==> src/rtl/uart_pkg.sv <==
// Shared types and constants for the UART receive path.
package uart_pkg;

   // Receiver frame-tracking states.
   typedef enum logic [1:0] {
      IDLE,
      START,
      DATA,
      STOP
   } uart_rx_state_t;

   // Oversampling ratio of the baud tick relative to the bit rate.
   localparam int OVERSAMPLE = 16;
   localparam int TICK_W     = $clog2(OVERSAMPLE);

   // Tick count at which the start bit is checked (middle of the start bit).
   localparam logic [TICK_W-1:0] START_SAMPLE = TICK_W'(7);
   // Tick count at which data and stop bits are sampled; because the count is
   // re-zeroed at mid start bit, this lands in the middle of each later bit.
   localparam logic [TICK_W-1:0] BIT_SAMPLE   = TICK_W'(15);

   // 2-of-3 vote used to suppress single-tick glitches at sample points.
   function automatic logic majority3(input logic a, input logic b, input logic c);
      return (a & b) | (a & c) | (b & c);
   endfunction

endpackage

==> src/rtl/uart_sync2.sv <==
// Generic two-flop synchronizer for a single asynchronous level input.
module uart_sync2 #(
   parameter logic RESET_VAL = 1'b1
) (
   input  logic clk,
   input  logic rst_n,
   input  logic d,
   output logic q
);

   logic [1:0] stages;

   // Shift the asynchronous input through two flops; reset to the idle level.
   always_ff @(posedge clk or negedge rst_n) begin
      if (!rst_n) begin
         stages <= {2{RESET_VAL}};
      end else begin
         stages <= {stages[0], d};
      end
   end

   assign q = stages[1];

endmodule

==> src/rtl/uart_rx.sv <==
// UART receive deserializer: 16x oversampled start/data/stop recovery with a
// valid/ready output and single-cycle framing and overrun error pulses.
// Optional build macro UART_RX_MAJORITY_EN: each sample point uses a 2-of-3
// majority over the last three ticks instead of the single tick value.
module uart_rx
   import uart_pkg::*;
#(
   parameter int DATA_BITS = 8
) (
   input  logic                 clk,
   input  logic                 rst_n,
   input  logic                 baud_x16_tick,
   input  logic                 rx,
   output logic [DATA_BITS-1:0] rx_data,
   output logic                 rx_valid,
   input  logic                 rx_ready,
   output logic                 frame_err,
   output logic                 overrun_err,
   output logic                 busy
);

   localparam int                IDX_W    = $clog2(DATA_BITS);
   localparam logic [IDX_W-1:0]  LAST_IDX = IDX_W'(DATA_BITS - 1);

   logic                 rx_s;
   logic                 sample_bit;
   uart_rx_state_t       state;
   logic [TICK_W-1:0]    tick_cnt;
   logic [IDX_W-1:0]     bit_idx;
   logic [DATA_BITS-1:0] shift_reg;

   uart_sync2 #(
      .RESET_VAL (1'b1)
   ) u_rx_sync (
      .clk   (clk),
      .rst_n (rst_n),
      .d     (rx),
      .q     (rx_s)
   );

`ifdef UART_RX_MAJORITY_EN
   // The two previous ticks are held here; together with the live rx_s at
   // the current tick they form the three-tick history that gets voted on.
   logic [1:0] hist;

   // Capture rx_s on every tick, in every state, so the history is always
   // primed when a sample point arrives.
   always_ff @(posedge clk or negedge rst_n) begin
      if (!rst_n) begin
         hist <= 2'b11;
      end else if (baud_x16_tick) begin
         hist <= {hist[0], rx_s};
      end
   end

   assign sample_bit = majority3(hist[1], hist[0], rx_s);
`else
   assign sample_bit = rx_s;
`endif

   // Frame FSM plus registered delivery/error outputs; everything advances
   // only on a baud tick, so a paused tick stream freezes the frame in place.
   always_ff @(posedge clk or negedge rst_n) begin
      if (!rst_n) begin
         state       <= IDLE;
         tick_cnt    <= '0;
         bit_idx     <= '0;
         shift_reg   <= '0;
         rx_data     <= '0;
         rx_valid    <= 1'b0;
         frame_err   <= 1'b0;
         overrun_err <= 1'b0;
         busy        <= 1'b0;
      end else begin
         frame_err   <= 1'b0;
         overrun_err <= 1'b0;

         // Handshake completion; a word loading this same cycle overrides it.
         if (rx_valid && rx_ready) begin
            rx_valid <= 1'b0;
         end

         if (baud_x16_tick) begin
            tick_cnt <= tick_cnt + 1'b1;
            case (state)
               IDLE: begin
                  if (!rx_s) begin
                     state    <= START;
                     tick_cnt <= '0;
                     busy     <= 1'b1;
                  end
               end

               START: begin
                  if (tick_cnt == START_SAMPLE) begin
                     tick_cnt <= '0;
                     if (sample_bit) begin
                        // Line went back high before mid start bit: glitch.
                        state <= IDLE;
                        busy  <= 1'b0;
                     end else begin
                        state   <= DATA;
                        bit_idx <= '0;
                     end
                  end
               end

               DATA: begin
                  if (tick_cnt == BIT_SAMPLE) begin
                     // LSB arrives first, so shift right and insert at the MSB.
                     shift_reg <= {sample_bit, shift_reg[DATA_BITS-1:1]};
                     tick_cnt  <= '0;
                     if (bit_idx == LAST_IDX) begin
                        state <= STOP;
                     end else begin
                        bit_idx <= bit_idx + 1'b1;
                     end
                  end
               end

               STOP: begin
                  if (tick_cnt == BIT_SAMPLE) begin
                     state    <= IDLE;
                     tick_cnt <= '0;
                     busy     <= 1'b0;
                     if (!sample_bit) begin
                        frame_err <= 1'b1;
                     end else if (!rx_valid || rx_ready) begin
                        rx_data  <= shift_reg;
                        rx_valid <= 1'b1;
                     end else begin
                        // Previous word still pending: keep it, drop this one.
                        overrun_err <= 1'b1;
                     end
                  end
               end

               default: begin
                  state    <= IDLE;
                  tick_cnt <= '0;
                  busy     <= 1'b0;
               end
            endcase
         end
      end
   end

endmodule
==> config.mk <==
export PLATFORM = ihp-sg13g2
export DESIGN_NAME = uart_rx
export DESIGN_NICKNAME = d
export VERILOG_FILES = /design/src/rtl/uart_pkg.sv /design/src/rtl/uart_sync2.sv /design/src/rtl/uart_rx.sv
export SDC_FILE = /design/constraint.sdc
export NUM_CORES = 1
export LEC_CHECK = 0
export BUFFER_PORTS_ARGS = -buffer_cell sg13g2_buf_2
export CAP_MARGIN = 10
export CORE_MARGIN = 20
export CORE_UTILIZATION = 51
export CTS_CLUSTER_DIAMETER = 60
export DETAILED_ROUTE_END_ITERATION = 8
export GPL_TIMING_DRIVEN = 1
export PLACE_DENSITY = 0.8
export SYNTH_ARGS = -nofsm -noshare
export SYNTH_HDL_FRONTEND = slang
export SYNTH_SLANG_ARGS = --single-unit
==> constraint.sdc <==
create_clock -name clk -period 3.18 [get_ports clk]
set_input_delay 0.159 -clock clk [delete_from_list [all_inputs] [get_ports clk]]
set_output_delay 0.159 -clock clk [all_outputs]
set_load 0.005 [all_outputs]
==> summary.md, run 1 <==
| Metric | Value |
|---|---|
| Register area share after synthesis | 60.8% |
| Synth area leader | dfrbpq_1 |
| Commonest cells after routing, fill and taps aside | dfrbpq_1, mux2_1, buf_2, nor2_1, buf_4 |
| Clk sinks | 31 |
| # Post-CTS Setup Buffers | 0 |
| Hold Fails Final Rpt | 0 |
| Design Area, Final | 2770 µm² |
| Fillcell total | 218 |
| Worst setup path class | reg -> reg |
| GPL Wtd Cong | 0.491 |
| Syn Std Cell Area | 2500 µm² |
| Rel. slew slack | 87.3% |
| Hold depth | 2 |
| Top Ports | 17 |
| Largest net degree at the start of global routing | 9 |
| Metal3 routed WL | 1540 µm |
| Worst skew pair latency | 0.21 ns |
| Chip width | 110 µm |
| DRT Metal2 WL | 1940 µm |
| Nets@finish | 157 |
| Initial antenna violation count | 0 |
| Via count | 953 |
| CP max FO | 8 |
| Multi-input logic area | 882 µm² |
| Cells after DPL | 141 |
| GRT Resource Usage Total | 4.48% |
| Top Layer Used | Metal5 |
| Number of DRC markers in iteration 0 | 74 |
| Max cap viols | 0 |
| First-pass GRT wire length | 5790 µm |
| Routed Antenna Nets | 0 |
| DRT Pass-1 Iters | 4 |
| Num CTS Buffers | 9 |
| Worst-Margin Slew | 0.319 ns |
| Die Y | 110 µm |
| Hold WC Path Type | in -> reg |
| Setup crit end kind | flip-flop |
| Worst reg2reg endpoint | shift_reg[3] |
| Yosys warns | 1 |
| Register clock-pin slew on the reported worst setup and hold paths | 0.04 ns |
| Row count | 17 |
| CP startpoint kind | flip-flop |
| DR WL/cell | 23.7 µm |
| Initial core utilization | 55.9% |
| Hold EP | u_rx_sync.stages[0] |
| RSZ-0062 raised after global routing | no |
| Distinct cell type count after synthesis | 24 |
| PwrDens | 357 nW/µm² |
| # setup viols final | 0 |
| # diodes | 0 |
| Input/output buffers | 16 |
| VDD IR max | 2.17 mV |
| Reg area | 1520 µm² |
| Finished Layout Cells | 151 |
| Part of the cycle the worst path needs | 46.1% |
| Largest cells by area after synthesis | dfrbpq_1, mux2_1, nor2_1 |
| Core area | 4470 µm² |
| Tap Cells | 0 |
| Area after DPL | 2630 µm² |
| Root buffer cell | buf_4 |
| Critical Path AT | 1.56 ns |
| Post-CTS Resized | 0 |
| Die footprint | 12100 µm² |
| Drc violations | 0 |
| Flops & latches, synth | 31 |
| Ratio of cells with drive above 1 in the final layout | 17.2% |
| Outcome | complete, no violations |
| Crit path time final | 1.47 ns |
| Worst R2R Setup Slack | 1.71 ns |
| Post-DP HPWL | 2750 µm |
| CTS tree | built |
| Total Wirelength | 3580 µm |
| Worst clock skew | 0.00541 ns |
| Area delta synth->final | 10.9% |
| Pins Over Slew Limit | 0 |
| Hold_sp | rx |
| Max H-tree Level | 3 |
| R2r worst-path depth | 4 |
| DR vias/cell | 6.31 |
| Metal4 WL post-DR | 98 µm |
| Vias in the first global route | 957 |
| CTS Hold Bufs | 0 |
| RR Startpoint | tick_cnt[0] |
| Fin Setup TNS | 0 ns |
| Syn Nets | 128 |
| Remaining global-route overflow | 0 |
| Static leakage | 124 nW |
| Post-Synthesis Cells | 123 |
| CTS Buffer Depth | 2 |
| Syn avg cell area | 20.3 µm² |
| Most common cell after layout, fill and taps aside | dfrbpq_1 |
| CP required | 3.28 ns |
| Top cell type's share of synthesized area | 60.8% |
| Max Freq | 682 MHz |
| Max-fanout violation count | 0 |
-- layout make-up --
class | count | share of cell area (%)
inverters | 7 | 1.38
repair buffers | 23 | 7.07
multi-input cells | 80 | 31.8
flip-flops and latches | 31 | 54.8
clock buffers | 9 | 4.72
clock inverters | 1 | 0.196
-- critical path, cell delays in order, from the launching register on --
cell and delay, ns:
dfrbpq_1 0.24, nand4_1 0.31, nor3_1 0.33, buf_1 0.26, mux2_1 0.21
-- cell families after synthesis --
logic type,after synthesis,share of synthesized area [%]
compound gates,18,6.82
flops,31,60.8
mux,16,11.6
xor+xnor,1,0.581
simple gates,45,16.3
buf+inv,12,3.92
-- worst max path at each step --
stage                 from            to  slack (ns)  cells past startpoint
5_1_grt        tick_cnt[3]  shift_reg[3]        1.60                      4
4_1_cts        tick_cnt[3]  shift_reg[3]        1.74                      4
3_5_place_dp   tick_cnt[0]  shift_reg[3]        1.74                      4
2_1_floorplan  tick_cnt[0]    rx_data[7]        2.07                      5
3_3_place_gp   tick_cnt[0]  shift_reg[3]        1.84                      4
6_report       tick_cnt[0]  shift_reg[3]        1.71                      4
-- report_power, final --
| part | total (mW) | internal [mW] | switching (mW) |
|---|---|---|---|
| Sequential | 0.645 | 0.609 | 0.0359 |
| Clock | 0.191 | 0.104 | 0.0864 |
| Combinational | 0.153 | 0.0693 | 0.0841 |
| Total | 0.989 | 0.782 | 0.206 |
-- per-layer routing --
layer	up-vias	GRT usage, %
Metal1	500	-
Metal2	421	11.8
Metal3	30	6.79
Metal4	2	0
Metal5	-	0
-- synth_stat cells, drive strengths merged --
| master | n |
|---|---|
| and2 | 2 |
| o21ai | 8 |
| nor3 | 3 |
| nand3b | 1 |
| or4 | 2 |
| xnor2 | 1 |
| nor2 | 12 |
| inv | 7 |
| nand3 | 3 |
| and4 | 1 |
| dfrbpq | 31 |
| nand4 | 2 |
| nand2 | 8 |
| nand2b | 4 |
| and3 | 2 |
| a22oi | 2 |
| a21oi | 7 |
| nor2b | 5 |
| mux2 | 16 |
| buf | 5 |
| a21o | 1 |
-- through the flow --
| step | util [%] | hold slack [ns] | setup WS, ns | total power [mW] |
|---|---|---|---|---|
| finish | 61.9 | 0.0493 | 1.71 | 0.989 |
| global route | 61.9 | 0.0338 | 1.60 | 1.03 |
| CTS | 61.9 | 0.0439 | 1.74 | 0.990 |
| detailed placement | 58.9 | 0.184 | 1.74 | 0.801 |
| global placement | 58.9 | 0.185 | 1.84 | 0.792 |
| floorplan | - | 0.184 | 2.07 | 0.757 |
Note: power is estimated with default switching activity, not from simulation.
==> inputs of run 2 (changes only) <==
Clock period 3.18 ns to 1.5 ns, I/O delays scaled along.
==> run 2 against run 1 <==
Net effect: flip-flop and latch count did not move; non-clock buffer count rose by 3; cell area rose by 1.1%; critical path type unchanged.
==> summary.md, run 2 (synthesized netlist as in run 1, its figures left out) <==
| Metric | Value |
|---|---|
| Outcome | complete, no violations (unchanged) |
| Chip width | 110 µm (unchanged) |
| # setup viols final | 0 (unchanged) |
| CP endpoint | shift_reg[4] (was shift_reg[3]) |
| Initial antenna violation count | 0 (unchanged) |
| Total Wirelength | 3690 µm (was 3580 µm) |
| VDD IR max | 4.71 mV (was 2.17 mV) |
| Reg area | 1520 µm² (unchanged) |
| First-pass GRT wire length | 6060 µm (was 5790 µm) |
| CTS Buffer Depth | 2 (unchanged) |
| CTS tree | built (unchanged) |
| Fillcell total | 211 (was 218) |
| Initial core utilization | 55.9% (unchanged) |
| DRT Pass-1 Iters | 3 (was 4) |
| Static leakage | 122 nW (was 124 nW) |
| R2r worst-path depth | 5 (was 4) |
| Ratio of cells with drive above 1 in the final layout | 16.9% (was 17.2%) |
| Clk sinks | 31 (unchanged) |
| Setup crit end kind | flip-flop (unchanged) |
| Rel. slew slack | 90.0% (was 87.3%) |
| Largest net degree at the start of global routing | 9 (unchanged) |
| Worst skew pair latency | 0.21 ns (about the same) |
| Via count | 958 (was 953) |
| GRT Resource Usage Total | 4.58% (was 4.48%) |
| RR Startpoint | tick_cnt[0] (unchanged) |
| Remaining global-route overflow | 0 (unchanged) |
| Input/output buffers | 16 (unchanged) |
| Worst-Margin Slew | 0.252 ns (was 0.319 ns) |
| DR vias/cell | 6.22 (was 6.31) |
| Worst reg2reg endpoint | shift_reg[4] (was shift_reg[3]) |
| Top Ports | 17 (unchanged) |
| Multi-input logic area | 882 µm² (unchanged) |
| CP max FO | 8 (unchanged) |
| Max Freq | 833 MHz (was 682 MHz) |
| Design Area, Final | 2800 µm² (was 2770 µm²) |
| Vias in the first global route | 1034 (was 957) |
| Cell-internal power | 1.66 mW (was 0.782 mW) |
| Worst setup path start | tick_cnt[0] (unchanged) |
| Worst R2R Setup Slack | 0.30 ns (was 1.71 ns) |
| Num CTS Buffers | 9 (unchanged) |
| Clock Power Share | 19.2% (was 19.3%) |
| Hold Fails Final Rpt | 0 (unchanged) |
| Die footprint | 12100 µm² (unchanged) |
| Crit path time final | 1.20 ns (was 1.47 ns) |
| Max-fanout violation count | 0 (unchanged) |
| Hold slack final | 0.0672 ns (was 0.0493 ns) |
| Area delta synth->final | 12.1% (was 10.9%) |
| Fin Setup TNS | 0 ns (unchanged) |
| Worst clock skew | 0.00375 ns (was 0.00541 ns) |
| Post-DP HPWL | 2720 µm (was 2750 µm) |
| P_sw | 0.441 mW (was 0.206 mW) |
| Overall power | 2.10 mW (was 0.989 mW) |
| # Post-CTS Setup Buffers | 0 (unchanged) |
| Part of the cycle the worst path needs | 80.1% (was 46.1%) |
| DP Worst Slack | 0.317 ns (was 1.74 ns) |
| CP startpoint kind | flip-flop (unchanged) |
| Drc violations | 0 (unchanged) |
| Routed Antenna Nets | 0 (unchanged) |
| Die Y | 110 µm (unchanged) |
| # diodes | 0 (unchanged) |
| Area after DPL | 2650 µm² (was 2630 µm²) |
| Register clock-pin slew on the reported worst setup and hold paths | 0.04 ns (about the same) |
| Switching share of power | 21.0% (was 20.9%) |
| Root buffer cell | buf_4 (unchanged) |
| Setup ws final | 0.299 ns (was 1.71 ns) |
| RSZ-0062 raised after global routing | no (unchanged) |
| Number of DRC markers in iteration 0 | 70 (was 74) |
| GPL Wtd Cong | 0.481 (was 0.491) |
| PwrDens | 750 nW/µm² (was 357 nW/µm²) |
| Pins Over Slew Limit | 0 (unchanged) |
| DR WL/cell | 23.9 µm (was 23.7 µm) |
| Most common cell after layout, fill and taps aside | dfrbpq_1 (unchanged) |
| Nets@finish | 160 (was 157) |
| Max H-tree Level | 3 (unchanged) |
| Commonest cells after routing, fill and taps aside | dfrbpq_1, mux2_1, buf_2, nor2_1 (was dfrbpq_1, mux2_1, buf_2, nor2_1, buf_4) |
| Critical Path AT | 1.30 ns (was 1.56 ns) |
| Comb pwr share | 15.6% (was 15.5%) |
| Worst setup path class | reg -> reg (unchanged) |
| Hold WC Path Type | in -> reg (unchanged) |
| Reg power frac | 65.2% (about the same) |
| Row count | 17 (unchanged) |
| Core area | 4470 µm² (unchanged) |
| CP required | 1.60 ns (was 3.28 ns) |
| Max cap viols | 0 (unchanged) |
| Tap Cells | 0 (unchanged) |
-- run 2: cell count changes in the layout (fill, tap and decap cells not counted) --
cell | previous run | this run
buf_1 | 7 | 9
dlygate4sd3_1 | 0 | 1
-- run 2: layer usage --
metal   global-route usage, %  routed length, µm  vias up
Metal5                      0                  0        -
Metal4                      0                 22        0
Metal3                   7.50               1710        6
Metal2                   11.3               1960      444
Metal1                      -                  -      508
-- run 2: power by group through the flow --
| stage | Sequential, mW | Clock, mW | Combinational, mW |
|---|---|---|---|
| final | 1.37 | 0.404 | 0.327 |
| after global placement | 1.37 | 0 | 0.305 |
| after global routing | 1.39 | 0.444 | 0.364 |
| after detailed placement | 1.38 | 0 | 0.317 |
| after floorplan | 1.35 | 0 | 0.251 |
| after CTS | 1.37 | 0.413 | 0.324 |
-- run 2: cell type report --
class	count	area share [%]
multi-input combinational	80	31.5
timing repair buffer	26	8.10
inverter	7	1.36
clock buffer	9	4.66
sequential	31	54.2
clock inverter	1	0.194
-- run 2: stage by stage --
| step | std cells | utilization [%] |
|---|---|---|
| after global routing | 154 | 62.6 |
| after CTS | 154 | 62.6 |
| after global placement | 143 | 59.2 |
| final | 154 | 62.6 |
| after detailed placement | 143 | 59.2 |
| after floorplan | 123 | - |
-- run 2: how the worst min path moves through the flow --
stage,endpoint,slack [ns],start,cells past startpoint
6_report,overrun_err,0.07,rx_ready,3
5_1_grt,overrun_err,0.07,rx_ready,3
4_1_cts,overrun_err,0.07,rx_ready,3
3_5_place_dp,u_rx_sync.stages[0],0.19,rx,2
3_3_place_gp,u_rx_sync.stages[0],0.18,rx,2
2_1_floorplan,u_rx_sync.stages[0],0.13,rx,1
-- run 2: critical path, cell delays in order, from the launching register on --
cell and delay, ns:
dfrbpq_1 0.24, nand4_1 0.14, buf_1 0.14, nor3_1 0.13, buf_1 0.22, mux2_1 0.21
-- run 2: repair_timing --
action | CTS | global route
hold endpoints to repair | 1 | 0
resized for setup | 0 | 0
setup endpoints to repair | 0 | 0
hold buffers | 1 | 0
==> inputs of run 3 (changes only) <==
Settings changed: ABC_AREA set to 1, PLACE_DENSITY 0.8 to 0.82.
Clock period 1.5 ns to 1.05 ns, I/O delays scaled along.
==> run 3 against run 2 <==
Net effect: global-route usage grew 0.19 points; critical path depth grew 2; via count grew 18%; non-clock buffer count grew 14; flip-flop and latch count is the same; setup slack lost 0.27 ns; synthesized cell count grew 25%; sequential share of layout area shrank 3.1 points; cell area grew 6.5%; area after synthesis grew 0.80%; clock-buffer cell count is the same; combinational power grew 60%.
==> summary.md, run 3 <==
| Metric | Value |
|---|---|
| Hold WC Path Type | in -> reg (unchanged) |
| Total Wirelength | 3900 µm (was 3690 µm) |
| Fin Setup TNS | 0 ns (unchanged) |
| CP startpoint kind | flip-flop (unchanged) |
| Top post-synthesis cells by count | nand2_1, dfrbpq_1, inv_1, o21ai_1, nor2_1 (was dfrbpq_1, mux2_1, nor2_1, nand2_1, o21ai_1) |
| Commonest cells after routing, fill and taps aside | nand2_1, dfrbpq_1, inv_1, buf_2, o21ai_1 (was dfrbpq_1, mux2_1, buf_2, nor2_1) |
| Multi-input logic area | 875 µm² (was 882 µm²) |
| Syn Nets | 159 (was 128) |
| Vias in the first global route | 1128 (was 1034) |
| Drc violations | 0 (unchanged) |
| GPL Wtd Cong | 0.490 (was 0.481) |
| # diodes | 0 (unchanged) |
| Chip width | 110 µm (about the same) |
| Die Y | 110 µm (about the same) |
| Top Ports | 17 (unchanged) |
| Metal3 routed WL | 1630 µm (was 1710 µm) |
| Initial core utilization | 55.9% (about the same) |
| Number of DRC markers in iteration 0 | 72 (was 70) |
| Max Freq | 979 MHz (was 833 MHz) |
| Fillcell total | 227 (was 211) |
| Syn Std Cell Area | 2520 µm² (was 2500 µm²) |
| WP buf/inv | 1 (was 2) |
| Input/output buffers | 16 (unchanged) |
| First-pass GRT wire length | 6460 µm (was 6060 µm) |
| CP max-delay cell | dfrbpq_2 (was dfrbpq_1) |
| Max H-tree Level | 3 (unchanged) |
| Most frequent cell after synthesis | nand2_1 (was dfrbpq_1) |
| GRT Resource Usage Total | 4.77% (was 4.58%) |
| Syn avg cell area | 16.4 µm² (was 20.3 µm²) |
| Distinct cell type count after synthesis | 16 (was 24) |
| Largest net degree at the start of global routing | 9 (unchanged) |
| CTS Buffer Depth | 2 (unchanged) |
| VDD IR max | 8.10 mV (was 4.71 mV) |
| Row count | 17 (unchanged) |
| PwrDens | 1010 nW/µm² (was 750 nW/µm²) |
| Crit path time final | 1.02 ns (was 1.20 ns) |
| Max-fanout violation count | 0 (unchanged) |
| Top cell type's share of synthesized area | 60.3% (was 60.8%) |
| Synth area leader | dfrbpq_1 (unchanged) |
| Register area share after synthesis | 60.3% (was 60.8%) |
| Flops & latches, synth | 31 (unchanged) |
| CTS tree | built (unchanged) |
| Static leakage | 110 nW (was 122 nW) |
| Remaining global-route overflow | 0 (unchanged) |
| Pins Over Slew Limit | 0 (unchanged) |
| Register clock-pin slew on the reported worst setup and hold paths | 0.04 ns (about the same) |
| Overall power | 3.01 mW (was 2.10 mW) |
| CP max FO | 8 (unchanged) |
| DRT Metal2 WL | 2170 µm (was 1960 µm) |
| Clk sinks | 31 (unchanged) |
| Tap Cells | 0 (unchanged) |
| Post-DP HPWL | 2880 µm (was 2720 µm) |
| DR vias/cell | 5.68 (was 6.22) |
| Area delta synth->final | 18.4% (was 12.1%) |
| Num CTS Buffers | 9 (unchanged) |
| Reg area | 1530 µm² (was 1520 µm²) |
| Hold Fails Final Rpt | 0 (unchanged) |
| Via count | 1135 (was 958) |
| Yosys warns | 1 (unchanged) |
| Post-Synthesis Cells | 154 (was 123) |
| Most common cell after layout, fill and taps aside | nand2_1 (was dfrbpq_1) |
| Worst setup path class | reg -> reg (unchanged) |
| Worst path most repeated cell | nand2_2 (was buf_1) |
| Part of the cycle the worst path needs | 97.2% (was 80.1%) |
| Cells along the critical path | nand3_1 -> nor2_2 -> nand2_2 -> nor2b_2 -> nand2_2 -> buf_4 -> o21ai_1 (was nand4_1 -> buf_1 -> nor3_1 -> buf_1 -> mux2_1) |
| Outcome | complete, no violations (unchanged) |
| Ratio of cells with drive above 1 in the final layout | 24.0% (was 16.9%) |
| Rel. slew slack | 91.0% (was 90.0%) |
| Worst skew pair latency | 0.21 ns (about the same) |
| Die footprint | 12200 µm² (was 12100 µm²) |
| # setup viols final | 0 (unchanged) |
| DRT Pass-1 Iters | 4 (was 3) |
| Metal4 WL post-DR | 102 µm (was 22 µm) |
| Critical Path AT | 1.10 ns (was 1.30 ns) |
| Initial antenna violation count | 0 (unchanged) |
| Delay-heaviest family, CP | simple AND/OR/NAND/NOR gates (was buffers and inverters) |
| Worst-Margin Slew | 0.227 ns (was 0.252 ns) |
| Main synth FF type | dfrbpq_1 (unchanged) |
| Setup crit end kind | flip-flop (unchanged) |
| CP required | 1.13 ns (was 1.60 ns) |
| Routed Antenna Nets | 0 (unchanged) |
| DR WL/cell | 19.5 µm (was 23.9 µm) |
| Worst clock skew | 0.00379 ns (was 0.00375 ns) |
| Max cap viols | 0 (unchanged) |
| RSZ-0062 raised after global routing | yes (was no) |
| Nets@finish | 206 (was 160) |
| Largest stage delay, worst path | 0.20 ns (was 0.24 ns) |
| Root buffer cell | buf_4 (unchanged) |
| Largest cells by area after synthesis | dfrbpq_1, nand2_1, o21ai_1 (was dfrbpq_1, mux2_1, nor2_1) |
| Core area | 4500 µm² (was 4470 µm²) |
-- run 3: changes by cell type after synthesis, moves of 3 or more --
cell	change
mux2_1	-16
nor3_1	+3
buf_1	-3
nand2b_1	-3
nand3_1	+7
inv_1	+12
nand2_1	+31
o21ai_1	+11
-- run 3: cells by family after synthesis --
kind of cell / after synthesis / share of synthesized area [%]
compound gates: 26 / 9.37
xor+xnor: 1 / 0.576
buf+inv: 23 / 6.70
flops: 31 / 60.3
simple gates: 73 / 23.1
-- run 3: final cells by class --
class | instances | area share (%)
Clock buffer | 9 | 4.38
Sequential cell | 31 | 51.2
Multi-Input combinational cell | 100 | 29.3
Inverter | 19 | 3.47
Timing Repair Buffer | 40 | 11.5
Clock inverter | 1 | 0.182
-- run 3: report_power, final --
group | switching [mW] | internal (mW) | total [mW]
Clock | 0.258 | 0.315 | 0.573
Combinational | 0.308 | 0.214 | 0.522
Sequential | 0.0885 | 1.82 | 1.91
-- run 3: through the flow --
step / hold slack (ns) / utilization (%) / cell area [µm²] / std cells / setup WS (ns)
2_1_floorplan: 0.103 / - / 2520 / 154 / 0.0996
3_3_place_gp: 0.161 / 60.1 / 2710 / 179 / 0.0589
3_5_place_dp: 0.164 / 60.1 / 2710 / 179 / -0.0536
4_1_cts: 0.0299 / 64.7 / 2910 / 196 / 0.00506
5_1_grt: 0.0151 / 66.2 / 2980 / 200 / -0.0486
6_report: 0.0245 / 66.2 / 2980 / 200 / 0.0289
-- run 3: repair_timing --
action / 4_1_cts / 5_1_grt
resized for setup: 3 / 11
hold buffers: 1 / 0
pin swaps: 2 / 7
setup buffers: 6 / 5
setup endpoints to repair: 10 / 21
endpoints found under the hold margin: 1 / 0
-- run 3: path summary, 6_finish.rpt --
path,slack (ns),end,startpoint,depth (start not counted)
hold reg to reg,0.20,u_rx_sync.stages[1],u_rx_sync.stages[0],0
hold / removal,0.02,tick_cnt[3],baud_x16_tick,2
max in group asynchronous,0.71,tick_cnt[2],rst_n,2
setup / recovery,0.03,rx_data[4],tick_cnt[0],7
min in group asynchronous,0.05,shift_reg[3],rst_n,1
setup reg to reg,0.03,rx_data[4],tick_cnt[0],7
-- run 3: routing by layer --
metal   share of wire, %  track usage (%)  vias to the layer above
Metal1                 -                -                      608
Metal2                56             12.1                      504
Metal3                42             7.59                       23
Metal4               2.6                0                        0
Metal5                 0                0                        -
